**config.mk**
```make
export PLATFORM = ihp-sg13g2
export DESIGN_NAME = resilient_ctrl_flat
export DESIGN_NICKNAME = d
export VERILOG_FILES = /design/src/rtl/resilient_ctrl_if.sv /design/src/rtl/resilient_ctrl.sv /design/src/flat_wrapper.sv
export SDC_FILE = /design/constraint.sdc
export NUM_CORES = 1
export LEC_CHECK = 0
export ABC_AREA = 1
export BUFFER_PORTS_ARGS = -buffer_cell sg13g2_buf_2
export CAP_MARGIN = 20
export CORE_ASPECT_RATIO = 0.6
export CORE_MARGIN = 22
export CORE_UTILIZATION = 39
export DETAILED_ROUTE_END_ITERATION = 10
export PLACE_DENSITY = 0.64
export SLEW_MARGIN = 20
export SYNTH_ARGS = -nofsm -noshare
export SYNTH_HDL_FRONTEND = slang
export SYNTH_SLANG_ARGS = --single-unit
```
**constraint.sdc**
```tcl
create_clock -name clk -period 1.03 [get_ports clk]
set_input_delay 0.1545 -clock clk [delete_from_list [all_inputs] [get_ports clk]]
set_output_delay 0.1545 -clock clk [all_outputs]
set_load 0.005 [all_outputs]
```
**src/rtl/resilient_ctrl_if.sv**
```systemverilog
// Handshake, error-detector and latch-control bundle of the resilient pipeline controller.
// The master side is the environment; the slave side is the controller.
interface resilient_ctrl_if;
  logic Lreq;
  logic Lack;
  logic Rreq;
  logic Rack;
  logic Err1;
  logic Err0;
  logic latch_en;
  logic sample;

  modport master (
    output Lreq, Rack, Err1, Err0,
    input  Lack, Rreq, latch_en, sample
  );

  modport slave (
    input  Lreq, Rack, Err1, Err0,
    output Lack, Rreq, latch_en, sample
  );
endinterface

```
**src/rtl/resilient_ctrl.sv**
```systemverilog
// Resilient bundled-data stage controller: opens the stage latch, optionally samples a
// dual-rail error detector, applies a recovery penalty on error, then hands the token right.
module resilient_ctrl #(
  parameter int CLK_CYC  = 2,
  parameter int SAMP_CYC = 1,
  parameter int ERR_CYC  = 3,
  parameter int CNT_W    = 8
) (
  input  logic             clk,
  input  logic             rst,
  resilient_ctrl_if.slave  hs,
  input  logic             resil_en,
  input  logic             err_clr,
  output logic [CNT_W-1:0] err_cnt,
  output logic             viol
);

  typedef enum logic [2:0] {
    IDLE, OPEN, SAMPLE, EVAL, PENALTY, SEND, RTZ
  } state_t;

  // Terminal counts of the three timed windows.
  localparam logic [7:0] CLK_LAST  = 8'(CLK_CYC - 1);
  localparam logic [7:0] SAMP_LAST = 8'(SAMP_CYC - 1);
  localparam logic [7:0] ERR_LAST  = 8'((ERR_CYC > 0) ? ERR_CYC - 1 : 0);

  state_t     state;
  logic [7:0] cnt;
  logic       mode;
  logic       lack_q;
  logic       lack_set;
  logic       rreq_q;
  logic       latch_q;
  logic       sample_q;

  assign hs.Lack     = lack_q;
  assign hs.Rreq     = rreq_q;
  assign hs.latch_en = latch_q;
  assign hs.sample   = sample_q;

  always_ff @(posedge clk or negedge rst) begin
    if (!rst) begin
      state    <= IDLE;
      cnt      <= '0;
      mode     <= 1'b0;
      lack_q   <= 1'b0;
      lack_set <= 1'b0;
      rreq_q   <= 1'b0;
      latch_q  <= 1'b0;
      sample_q <= 1'b0;
      err_cnt  <= '0;
      viol     <= 1'b0;
    end else begin
      lack_set <= 1'b0;

      // Left return-to-zero runs on its own, overlapping the right handshake.
      if (lack_q && !hs.Lreq) begin
        lack_q <= 1'b0;
      end else if (lack_set) begin
        lack_q <= 1'b1;
      end

      case (state)
        IDLE: begin
          if (hs.Lreq && !lack_q && !rreq_q) begin
            state   <= OPEN;
            mode    <= resil_en;
            latch_q <= 1'b1;
            cnt     <= '0;
          end
        end

        OPEN: begin
          if (cnt == CLK_LAST) begin
            latch_q  <= 1'b0;
            lack_set <= 1'b1;
            cnt      <= '0;
            if (mode) begin
              state    <= SAMPLE;
              sample_q <= 1'b1;
            end else begin
              state <= SEND;
            end
          end else begin
            cnt <= cnt + 8'd1;
          end
        end

        SAMPLE: begin
          if (cnt == SAMP_LAST) begin
            sample_q <= 1'b0;
            cnt      <= '0;
            state    <= EVAL;
          end else begin
            cnt <= cnt + 8'd1;
          end
        end

        EVAL: begin
          // Both rails high is a protocol violation and is handled as an error.
          if (hs.Err1) begin
            if (err_cnt != '1) err_cnt <= err_cnt + 1'b1;
            if (hs.Err0) viol <= 1'b1;
            if (ERR_CYC == 0) begin
              state <= SEND;
            end else begin
              state <= PENALTY;
              cnt   <= '0;
            end
          end else if (hs.Err0) begin
            state <= SEND;
          end
        end

        PENALTY: begin
          if (cnt == ERR_LAST) begin
            cnt   <= '0;
            state <= SEND;
          end else begin
            cnt <= cnt + 8'd1;
          end
        end

        SEND: begin
          if (!rreq_q) begin
            rreq_q <= 1'b1;
          end else if (hs.Rack) begin
            rreq_q <= 1'b0;
            state  <= RTZ;
          end
        end

        RTZ: begin
          if (!hs.Rack) state <= IDLE;
        end

        default: state <= IDLE;
      endcase

      // NOTE: the last non-blocking assignment to a register in a cycle wins, so this
      // clear overrides any increment or violation set made above on the same edge.
      if (err_clr) begin
        err_cnt <= '0;
        viol    <= 1'b0;
      end
    end
  end

endmodule

```
**src/flat_wrapper.sv**
```systemverilog
// flat-port wrapper written by rule: the top's interface ports become plain ports
module resilient_ctrl_flat 
#(
  parameter int CLK_CYC  = 2,
  parameter int SAMP_CYC = 1,
  parameter int ERR_CYC  = 3,
  parameter int CNT_W    = 8
)
  (clk, rst, resil_en, err_clr, err_cnt, viol, hs_Lreq, hs_Rack, hs_Err1, hs_Err0, hs_Lack, hs_Rreq, hs_latch_en, hs_sample);
  resilient_ctrl_if hs_i ();
  input  logic clk;
  input  logic rst;
  input  logic resil_en;
  input  logic err_clr;
  output logic [CNT_W-1:0] err_cnt;
  output logic viol;
  input wire logic [$bits(hs_i.Lreq)-1:0] hs_Lreq;
  input wire logic [$bits(hs_i.Rack)-1:0] hs_Rack;
  input wire logic [$bits(hs_i.Err1)-1:0] hs_Err1;
  input wire logic [$bits(hs_i.Err0)-1:0] hs_Err0;
  output wire logic [$bits(hs_i.Lack)-1:0] hs_Lack;
  output wire logic [$bits(hs_i.Rreq)-1:0] hs_Rreq;
  output wire logic [$bits(hs_i.latch_en)-1:0] hs_latch_en;
  output wire logic [$bits(hs_i.sample)-1:0] hs_sample;
  assign hs_i.Lreq = hs_Lreq;
  assign hs_i.Rack = hs_Rack;
  assign hs_i.Err1 = hs_Err1;
  assign hs_i.Err0 = hs_Err0;
  assign hs_Lack = hs_i.Lack;
  assign hs_Rreq = hs_i.Rreq;
  assign hs_latch_en = hs_i.latch_en;
  assign hs_sample = hs_i.sample;
  resilient_ctrl #(.CLK_CYC(CLK_CYC), .SAMP_CYC(SAMP_CYC), .ERR_CYC(ERR_CYC), .CNT_W(CNT_W)) u_core (.clk(clk), .rst(rst), .hs(hs_i), .resil_en(resil_en), .err_clr(err_clr), .err_cnt(err_cnt), .viol(viol));
endmodule
```
==> After elaboration in Yosys (flattened, before gate mapping) <==
Cells that the tools add are included.
{ "totals": {"input_bits": 8, "output_inout_bits": 13, "word_cells": 92, "register_bits": 26} }
{ "classes": {"eq_ne": 19, "mux": 38, "reduce_logical": 23, "n_addsub": 2} }
{ "ops": {"columns": ["op", "n"], "rows": [
  ["$mux 8", 9],
  ["$pmux 8 s5", 1],
  ["$mux 3", 10],
  ["$pmux 3 s7", 1],
  ["$add 8x1->8 const B", 2],
  ["$mux 1", 15],
  ["$reduce_bool 2->1", 7],
  ["$ne 2x1->1 const B", 6],
  ["$reduce_and 3->1", 4],
  ["$eq 3x3->1 const B", 3],
  ["$eq 8x1->1 const B", 1],
  ["$eq 8x2->1 const B", 1],
  ["$logic_not 8->1", 1],
  ["$ne 8x8->1 const B", 1],
  ["$reduce_and 8->1", 1],
  ["$eq 3x2->1 const B", 2],
  ["$ne 2x2->1 const B", 3],
  ["$reduce_bool 5->1", 1],
  ["$pmux 1 s2", 2],
  ["$reduce_and 4->1", 1],
  ["$eq 3x1->1 const B", 1],
  ["$logic_and 1x1->1", 3],
  ["$logic_not 1->1", 3],
  ["$logic_not 3->1", 1],
  ["other kinds (2)", 2]
]} }

==> Logic depth before layout (Yosys ltp) <==
Gate-level depths: netlist of run 1.
{ "depth": {"depth_word": 5, "depth_mapped": 9, "mapped_depth_nobuf": 9} }

==> Worst setup path before layout of run 1 <==
Ideal clock, no wire load.
{ "synth_path": {"path_type": "register to register", "startpoint": "reg u_core.err_cnt[0]", "endpoint": "reg u_core.err_cnt[1]", "period_less_slack_ns": 1.023, "setup_time_ns": 0.119, "t_required_ns": 0.911, "arrival_ns": 0.904, "slack_ns": 0.007, "path_buffers": 0, "stages_incl_launch_ff": 8, "cell_sequence": "dfrbpq_1 nand3_1 nor3_2 nand4_1 nand2_2 nand2_2 nand2_1 nand2_1"} }
{ "synth_via": {"elab_chain_cells": 5, "word_cells_on_any_way": 8, "classes_between": "1 x add/sub; 1 x eq/ne; 4 x mux; 2 x reduce/logical"} }
{ "synth_lines": {"columns": ["item", "line_no", "source"], "rows": [
  ["start, declared", "resilient_ctrl.sv:14", "output logic [CNT_W-1:0] err_cnt,"],
  ["start signal, assigned", "resilient_ctrl.sv:102", "if (err_cnt != '1) err_cnt <= err_cnt + 1'b1;"],
  ["$add 8x1->8", "resilient_ctrl.sv:102", null],
  ["$mux 8", "resilient_ctrl.sv:102", null],
  ["$mux 8", "resilient_ctrl.sv:101", "if (hs.Err1) begin"],
  ["$mux 8", "resilient_ctrl.sv:63", "case (state)"],
  ["$mux 8", "resilient_ctrl.sv:142", "if (err_clr) begin"]
]} }
Several ways; a longest one is shown, not always the timed one. The select of a mux whose other input is x is not followed.
A chain may end at the register's enable or synchronous reset.

==> Final worst setup path of run 1 <==
{ "layout_path": {"startpoint": "reg u_core.rreq_q (netlist: u_core.hs.Rreq)", "endpoint": "reg u_core.cnt[2]"} }
{ "layout_via": {"elab_chain_cells": 4} }
{ "layout_lines": {"columns": ["item", "line_no", "source"], "rows": [
  ["start, declared", "resilient_ctrl.sv:32", "logic rreq_q;"],
  ["start signal, assigned", "resilient_ctrl.sv:48", "rreq_q <= 1'b0;"],
  ["start signal, assigned", "resilient_ctrl.sv:126", "rreq_q <= 1'b1;"],
  ["start signal, assigned", "resilient_ctrl.sv:128", "rreq_q <= 1'b0;"],
  ["$logic_not 1->1", "resilient_ctrl.sv:65", "if (hs.Lreq && !lack_q && !rreq_q) begin"],
  ["$logic_and 1x1->1", "resilient_ctrl.sv:65", null],
  ["$ne 2x1->1 (no line)", null, null],
  ["$reduce_and 3->1 (no line)", null, null],
  ["end signal, assigned", "resilient_ctrl.sv:85", "cnt <= cnt + 8'd1;"],
  ["end signal, assigned", "resilient_ctrl.sv:95", "cnt <= cnt + 8'd1;"],
  ["end signal, assigned", "resilient_ctrl.sv:120", "cnt <= cnt + 8'd1;"],
  ["end, declared", "resilient_ctrl.sv:28", "logic [7:0] cnt;"]
]} }
No other way between the ends.

==> results of run 1 <==
layer usage:
layer | vias up | part of all wire [%] | global-route usage [%]
Metal5 | - | 0 | 0
Metal4 | 0 | 1.4 | 0
Metal3 | 20 | 48 | 8.469
Metal2 | 697 | 50 | 9.350
Metal1 | 833 | - | -
stage by stage:
step                      total power (µW)  hold WS (ns)  cells  setup slack [ns]
after floorplan                       1347        0.2515    196          0.007041
after global placement                1375        0.2778    274          -0.06453
after detailed placement              1375        0.2750    274          -0.08638
after CTS                             1769        0.1477    282          -0.01048
after global routing                  1807        0.1452    288           -0.1100
final                                 1760        0.1544    288          -0.02184
power by group through the flow:
stage / sequential (µW) / combinational, µW / clock, µW
floorplan: 1340 / 8.61 / 0
global placement: 1340 / 36.8 / 0
detailed placement: 1340 / 37.1 / 0
CTS: 1320 / 37.5 / 412
global route: 1320 / 42.5 / 445
finish: 1320 / 38.2 / 400
what timing repair did:
action                                  4_1_cts  5_1_grt
gates resized for setup                      12       56
setup buffers                                 1        6
pin swaps                                     3       20
hold buffers                                  0        0
endpoints found under the setup margin       14       20
gates cloned                                  0        0
path summary, 6_finish.rpt:
kind                                     end  slack [ns]  depth (start not counted)            from
min                        u_core.err_cnt[7]        0.15                          2         err_clr
min reg2reg                      u_core.viol        0.29                          2     u_core.viol
min in group asynchronous      u_core.cnt[4]        0.19                          1             rst
max                            u_core.cnt[2]       -0.02                          9  u_core.hs.Rreq
max in group asynchronous        u_core.viol        0.59                          2             rst
max reg2reg                    u_core.cnt[2]       -0.02                          9  u_core.hs.Rreq
synth_stat cells, types with 3 or more instances:
cell      count
nand2_1      47
nand4_1       5
nand2b_1      4
o21ai_1       7
nor2b_1       5
nor2_1       24
inv_1        25
nand3_1      15
xnor2_1       3
nor3_1       12
a21oi_1       8
dfrbpq_1     26
layout by cell type (no fill, tap or decap):
cell type	synthesis	layout
nor2_2	1	12
nand2b_1	4	4
nand3_1	15	15
nor3_2	1	7
nor4_2	0	1
inv_4	0	1
nand2_1	47	25
and2_1	2	2
nand3b_1	2	2
buf_2	0	27
a21oi_2	0	2
o21ai_1	7	7
a21oi_1	8	6
nor2b_2	0	3
buf_1	1	58
nand4_1	5	5
nor3_1	12	6
buf_8	1	1
inv_2	1	5
dfrbpq_1	26	17
inv_1	25	22
nor2b_1	5	2
dfrbpq_2	0	9
nand2_2	2	24
mux2_1	2	2
buf_4	1	7
xnor2_1	3	3
nor2_1	24	13
worst register-to-register path: stages (launching register included):
cell	delay [ns]
dfrbpq_2	0.19
inv_2	0.03
nand3b_1	0.14
nand2_2	0.08
nand3_1	0.10
buf_4	0.12
inv_4	0.03
buf_1	0.07
a21oi_2	0.07
nor3_2	0.09
logic make-up after synthesis:
| family | share of synthesized area (%) |
|---|---|
| AO/OA/AOI/OAI | 5.081 |
| XOR/XNOR | 1.626 |
| buffers and inverters | 7.046 |
| flip-flops | 47.56 |
| multiplexers | 1.355 |
| AND/OR/NAND/NOR | 37.33 |
area by class of cell:
type | count | area [µm²] | share of cell area [%]
Multi-Input combinational cell | 141 | 1412 | 38.57
Inverter | 26 | 156.0 | 4.264
Clock buffer | 5 | 72.58 | 1.983
Clock inverter | 2 | 10.89 | 0.2975
Sequential cell | 26 | 1290 | 35.25
Timing Repair Buffer | 88 | 718.5 | 19.63
state kept, by name, summed over array words and instances (netlist names):
register,count
u_core.hs.Lack,1
u_core.hs.Rreq,1
u_core.hs.latch_en,1
u_core.cnt,8
u_core.err_cnt,8
u_core.lack_set,1
u_core.state,3
u_core.hs.sample,1
u_core.viol,1
u_core.mode,1
==> results.md, run 1 <==
- Grt ovf: 0
- Final Critical Period: 1.052 ns
- RSZ-0062 raised after global routing: true
- WP buf/inv: 4
- Die Wd: 151.0 µm
- Antenna Cells: 0
- GRT Overall Usage: roughly 4.4%
- Worst Clk Skew: ~0.0053 ns
- Layout cell share with drive strength beyond 1: 34.38%
- WS Path Type: reg2reg
- Post-synth top area share: approximately 48%
- Switching share of power: approximately 14%
- Tap Count: 0
- Main flop type after synthesis: dfrbpq_1
- Total of max-cap violations: 0
- FF+latch count, synth: 26
- Final hold vios: 0
- Tcrit/Tclk final: 102.1%
- Avg Cell Area, Syn: around 14 µm²
- H-tree depth: 2
- Vias in the first global route: between 1500 and 2000
- First-pass GRT wire length: about 8500 µm
- Cell Area, Synth: about 0.0027 mm²
- Max Transition Viols Final: 0
- Final nets: 296
- Worst-path clk slew: approximately 0.050 ns
- Die area: between 0.015 and 0.02 mm²
- Initial Util: slightly above 40%
- Largest delay share family, worst path: simple AND/OR/NAND/NOR gates
- Initial drt markers: 72
- Wire length on Metal3: between 2000 and 3000 µm
- Critical path required time: 1.10 ns
- Failing checks: negative setup slack
- Final wirelength: 5627 µm
- Io pins: 21
- Register area share after synthesis: a little under half
- Worst path cell trace: inv_2 -> nand3b_1 -> nand2_2 -> nand3_1 -> buf_4 -> inv_4 -> buf_1 -> a21oi_2 -> nor3_2
- Synth top area cells: dfrbpq_1 (48%), nand2_1 (13%), nor2_1 (6.5%)
- Max-Slew Margin vs Limit: 93.30%
- Die H: approximately 110 µm
- Yosys Warn Count: 1
- Clock sink total: 26
- Int Pwr: between 1500 and 2000 µW
- # port buffers: 20
- Vias per Instance: between 5 and 6
- Clock power share: a little under a quarter
- Max-fanout violation count: 0
- P per Cell Area: around 480 mW/mm²
- Critical Path Start Type: flip-flop
- Syn Inst Count: a little under 200
- Crit path arrival time: between 1 and 1.5 ns
- Routability Congestion: 0.4629
- Fmax: 950.7 MHz
- ANT nets after route: 0
- Sw Pwr: approximately 240 µW
- Post-DP Area: between 0.003 and 0.004 mm²
- Clk buf depth: 2
- CP max FO: 5
- DR vias: 1550
- TritonCTS buffer count: 5
- Largest net degree at the start of global routing: 9
- CP peak stage delay: between 0.15 and 0.2 ns
- Static leakage: between 0.15 and 0.2 µW
- FILL cells: around 380
- DP HPWL: just over 4000 µm
- VDD IR max: about 6700 µV
- Core box area: 0.006445 mm²
- PnR worst setup slack: -0.02184 ns
- Metal4 Routed Length: 81 µm
- DR pass1 iterations: 4
- Tightest Pin Transition: approximately 0.17 ns
- Num rows: 16
- Remaining DRCs: 0
- Initial antenna violation count: 0
- Crit. End Element: flip-flop
- Clk root buf: buf_4
- P&R area growth vs syn: 36.65%
- WL per Instance: approximately 20 µm
- Post-synth cell types: 23
- Final setup fails: 3
- Fin Setup TNS: -0.05142 ns
- Mapped Nets: a little over 200
- Worst hold path type: in2reg
- Outcome: finished, violations left
- Top cell type by total area after synthesis: dfrbpq_1
- Wl on Metal2: 2833 µm
- Worst-skew pair later-pin latency: between 0.15 and 0.2 ns
- Logic gate share of total power: between 2 and 2.5%
- Fin area: around 0.0037 mm²
- CTS tree: done
- Sequential Power Share: between 70% and 80%
- Core Util, Final: 56.78%
- Crit-path slowest cell: dfrbpq_2
No activity file was read; power rests on OpenSTA's default activity.
==> run 2, diff against run 1 <==
CORE_ASPECT_RATIO = unset   (was 0.6)
CORE_UTILIZATION = 45   (was 39)
PLACE_DENSITY = 0.71   (was 0.64)
==> results.md, run 2 (synthesis results as in run 1) <==
- Initial drt markers: 70
- Final setup fails: 7
- Clk root buf: buf_4
- Grt ovf: 0
- Biggest regs: u_core.cnt: 8 flops, u_core.err_cnt: 8 flops, u_core.state: 3 flops
- Hold Path Origin: err_clr
- GRT Overall Usage: 5.443%
- Failing checks: negative setup slack
- Logic gate share of total power: between 2 and 2.5%
- Routability Congestion: 0.5013
- Max-Slew Margin vs Limit: between 90 and 100%
- Crit. Startpoint: u_core.err_cnt[0]
- Final Critical Period: about 1.1 ns
- Hold_buf cts: 0
- Metal2 Track Usage GR: 14.89%
- Initial antenna violation count: 0
- ANT nets after route: 0
- P&R area growth vs syn: 35.57%
- Worst-path clk slew: about 0.05 ns
- WL per Instance: between 15 and 20 µm
- Tightest Pin Transition: ~0.21 ns
- Total of max-cap violations: 0
- Largest net degree at the start of global routing: 9
- GRT Metal4 Usage: less than 1%
- Tap Count: 0
- Clk buf depth: 2
- TritonCTS buffer count: 5
- DR vias: between 1500 and 2000
- Initial Util: between 40 and 50%
- Final wirelength: between 5000 and 6000 µm
- First-pass GRT wire length: between 8000 and 9000 µm
- Worst Clk Skew: 0.003768 ns
- DR pass1 iterations: 4
- Crit path arrival time: 1.13 ns
- R2r startpoint: u_core.err_cnt[0]
- Clock power share: between 20% and 30%
- H-tree depth: 2
- Sw Pwr: approximately 250 µW
- Antenna Cells: 0
- Die area: 0.01468 mm²
- Clock sink total: 26
- Remaining DRCs: 0
- Int Pwr: 1519 µW
- Die Wd: 121.1 µm
- Metal3 Usage GRT: slightly below 8%
- Tcrit/Tclk final: 102.2%
- VDD IR max: about 6000 µV
- Outcome: finished, violations left
- CP max FO: 6
- Core Util, Final: 62.53%
- Die H: 121.1 µm
- Final hold vios: 0
- Io pins: 21
- Vias per Instance: around 5.3
- PnR worst setup slack: -0.02297 ns
- Worst hold path type: in2reg
- # port buffers: 20
- Critical path required time: 1.11 ns
- Commonest cells after routing, fill and taps aside: buf_1 (72), nand2_1 (39), buf_2 (26), inv_1 (22), dfrbpq_1 (16)
- RSZ-0062 raised after global routing: true
- Fmax: 949.7 MHz
- Total chip power: ~1800 µW
- Max Transition Viols Final: 0
- Vias in the first global route: 1520
- DP HPWL: about 4000 µm
- Critical Path Start Type: flip-flop
- Switching share of power: about 14%
- Sequential Power Share: between 70% and 80%
- Core box area: 0.005806 mm²
- WS Path Type: reg2reg
- Worst-skew pair later-pin latency: approximately 0.20 ns
- Most common cell after layout, fill and taps aside: buf_1
- Busiest grt layer: Metal2
- Max-fanout violation count: 0
- Final nets: roughly 310
- Static leakage: 0.1509 µW
- CTS tree: done
- P per Cell Area: 486.9 mW/mm²
- Hold_ws: 0.1391 ns
- Num rows: 20
- Crit. End Element: flip-flop
- Layout cell share with drive strength beyond 1: a little over a quarter
## run 2: cell count changes in the layout (fill, tap and decap cells not counted), sizes merged
cell	change
buf	+11
## run 2: worst max-delay path, stage by stage, from the launching register on
cell and delay [ns]:
dfrbpq_1 0.19, nand3_1 0.12, nor3_2 0.11, nand4_1 0.18, nand2_2 0.12, buf_1 0.10
nand3_1 0.07, nand2_1 0.05
## run 2: worst paths after layout
path / end / slack, ns / cells past startpoint
worst min register to register: u_core.viol / 0.30 / 2
min in group asynchronous: u_core.err_cnt[4] / 0.20 / 1
max in group asynchronous: u_core.state[2] / 0.61 / 2
worst max-delay path: u_core.err_cnt[1] / -0.02 / 7
worst min-delay path: u_core.err_cnt[7] / 0.14 / 2
worst max register to register: u_core.err_cnt[1] / -0.02 / 7
## run 2: area by class of cell
cell class                 count  area, µm²
clock buffer                   5      72.58
multi-input combinational    141       1330
fill                         324       2175
timing repair buffer          99      772.9
sequential                    26       1292
inverter                      26      152.4
clock inverter                 2      10.89
## run 2: power by group through the flow
| stage | Sequential [µW] | Clock, µW | Combinational, µW |
|---|---|---|---|
| final | 1320 | 409 | 37.6 |
| after CTS | 1320 | 414 | 37.8 |
| after detailed placement | 1340 | 0 | 37.5 |
| after global routing | 1320 | 448 | 41.4 |
| after floorplan | 1340 | 0 | 8.61 |
| after global placement | 1340 | 0 | 37.0 |
## run 2: repair_timing
| action | in CTS | in global routing |
|---|---|---|
| setup buffers | 12 | 16 |
| endpoints found under the setup margin | 14 | 22 |
| endpoints found under the hold margin | 0 | 0 |
| resized for setup | 19 | 26 |
| pin swaps | 6 | 21 |
## run 2: per-stage QoR
step	setup slack [ns]	cell area (µm²)	setup TNS, ns	instances
final	-0.02297	3631	-0.07181	299
after floorplan	0.007041	2678	0	196
after detailed placement	-0.1032	3226	-0.5758	269
after CTS	0.005597	3471	0	288
after global placement	-0.06967	3226	-0.2434	269
after global routing	-0.1206	3631	-1.471	299
## run 2: metal layers
layer | wire, µm | share of wire (%)
Metal2 | 3166 | 57
Metal3 | 2237 | 40
Metal5 | 0 | 0
Metal4 | 170 | 3.0
==> run 3, diff against run 2 <==
MAX_ROUTING_LAYER = Metal4   (was unset)
==> results.md, run 3 (synthesis results as in run 1) <==
- CTS tree: done
- Max-Slew Margin vs Limit: 91.94%
- # port buffers: 20
- Inst Count DP: 269
- Largest net degree at the start of global routing: 9
- Max-fanout violation count: 0
- Worst Clk Skew: 0.003283 ns
- Crit. End Element: flip-flop
- Most common cell after layout, fill and taps aside: buf_1
- Fin cells: roughly 300
- Hold Path Origin: resil_en
- Static leakage: approximately 0.15 µW
- DR vias: approximately 1600
- First-pass GRT wire length: approximately 9000 µm
- Io pins: 21
- R2R Setup Slk: -0.003 ns
- Layout cell share with drive strength beyond 1: around 28%
- Clk buf depth: 2
- P per Cell Area: roughly 480 mW/mm²
- DP HPWL: 4012 µm
- Final hold vios: 0
- Outcome: finished, violations left
- H-tree depth: 2
- Critical Path Start Type: flip-flop
- Vias in the first global route: about 1500
- R2r startpoint: u_core.state[0]
- Worst-path clk slew: 0.05 ns
- Final wirelength: 5539 µm
- Total of max-cap violations: 0
- Final Critical Period: 1.033 ns
- Worst hold endpoint: u_core.mode
- Die area: about 0.015 mm²
- Crit path arrival time: ~1.1 ns
- GRT Overall Usage: roughly 7.6%
- ANT nets after route: 0
- Total chip power: 1764 µW
- P&R area growth vs syn: 36.59%
- Die H: 121.1 µm
- Final setup fails: 1
- Commonest cells after routing, fill and taps aside: buf_1 (70), nand2_1 (38), buf_2 (27), inv_1 (22), dfrbpq_1 (16)
- Num rows: 20
- Worst-skew pair later-pin latency: between 0.15 and 0.2 ns
- WL per Instance: roughly 19 µm
- TritonCTS buffer count: 5
- Grt ovf: 0
- Worst Reg-to-Reg Cells: 11
- PnR worst setup slack: -0.002860 ns
- Final nets: slightly above 300
- Vias per Instance: ~5.3
- Hold Path Cell Cnt: 2
- DR pass1 iterations: 4
- Worst hold path type: in2reg
- Remaining DRCs: 0
- WS Path Type: reg2reg
- RSZ-0062 raised after global routing: true
- Tap Count: 0
- Routability Congestion: between 0.6 and 0.7
- Max Transition Viols Final: 0
- Clk root buf: buf_4
- Initial drt markers: 67
- Failing checks: negative setup slack
- Biggest regs: u_core.cnt: 8 flops, u_core.err_cnt: 8 flops, u_core.state: 3 flops
- Critical path required time: 1.10 ns
- Antenna Cells: 0
- Core box area: 0.005806 mm²
- Clock sink total: 26
- Tightest Pin Transition: 0.2020 ns
- Reg-to-reg endpoint: u_core.cnt[3]
- Tcrit/Tclk final: 100.3%
- VDD IR max: ~6200 µV
- Initial antenna violation count: 0
- Fin Setup TNS: -0.002860 ns
- Fmax: about 970 MHz
- Hold_ws: 0.1466 ns
- CP max FO: 5
- Die Wd: 121.1 µm
- Initial Util: 46.12%
-- run 3: worst max path at each step --
stage,end,depth (start not counted),from
floorplan,u_core.err_cnt[1],7,u_core.err_cnt[0]
global placement,u_core.cnt[5],9,u_core.state[0]
detailed placement,u_core.cnt[5],9,u_core.state[0]
CTS,u_core.state[0],8,u_core.cnt[4]
global route,u_core.err_cnt[1],7,u_core.err_cnt[2]
finish,u_core.cnt[3],11,u_core.state[0]
-- run 3: per-stage QoR --
stage	instance area, µm²	setup WS (ns)	utilization, %
final	3658	-0.002860	63.00
after floorplan	2678	0.007041	-
after global placement	3226	-0.06967	55.56
after detailed placement	3226	-0.1032	55.56
after global routing	3658	-0.08583	63.00
after CTS	3471	0.005597	59.78
-- run 3: area by class of cell --
class	count	area, µm²
Fill cell	317	2148
Clock inverter	2	10.89
Inverter	26	152.4
Sequential cell	26	1292
Multi-Input combinational cell	141	1339
Clock buffer	5	72.58
Timing Repair Buffer	99	791.1
-- run 3: critical path, cell delays in order, from the launching register on --
cell,delay [ns]
dfrbpq_2,0.21
nor2_2,0.08
inv_2,0.05
nor2_2,0.07
nand2_2,0.08
nand3_1,0.05
buf_4,0.11
buf_2,0.08
nor2b_2,0.04
nand2_2,0.04
nand2_1,0.05
nor2_1,0.05
-- run 3: per-layer routing --
layer,GRT usage [%],part of all wire (%),wire length (µm)
Metal2,14.89,56,3078
Metal3,7.702,41,2283
Metal4,0.1339,3.2,177
Metal5,-,0,0
-- run 3: timing repair --
item | 4_1_cts | 5_1_grt
pin swaps | 6 | 21
hold buffers | 0 | 0
setup buffers | 12 | 17
resized for setup | 19 | 32
endpoints found under the setup margin | 14 | 22
-- run 3: power by group --
part | internal, µW | switching (µW)
registers | 1320 | 0.0000960
clock network | 186 | 219
logic | 12.0 | 25.4
total | 1520 | 245
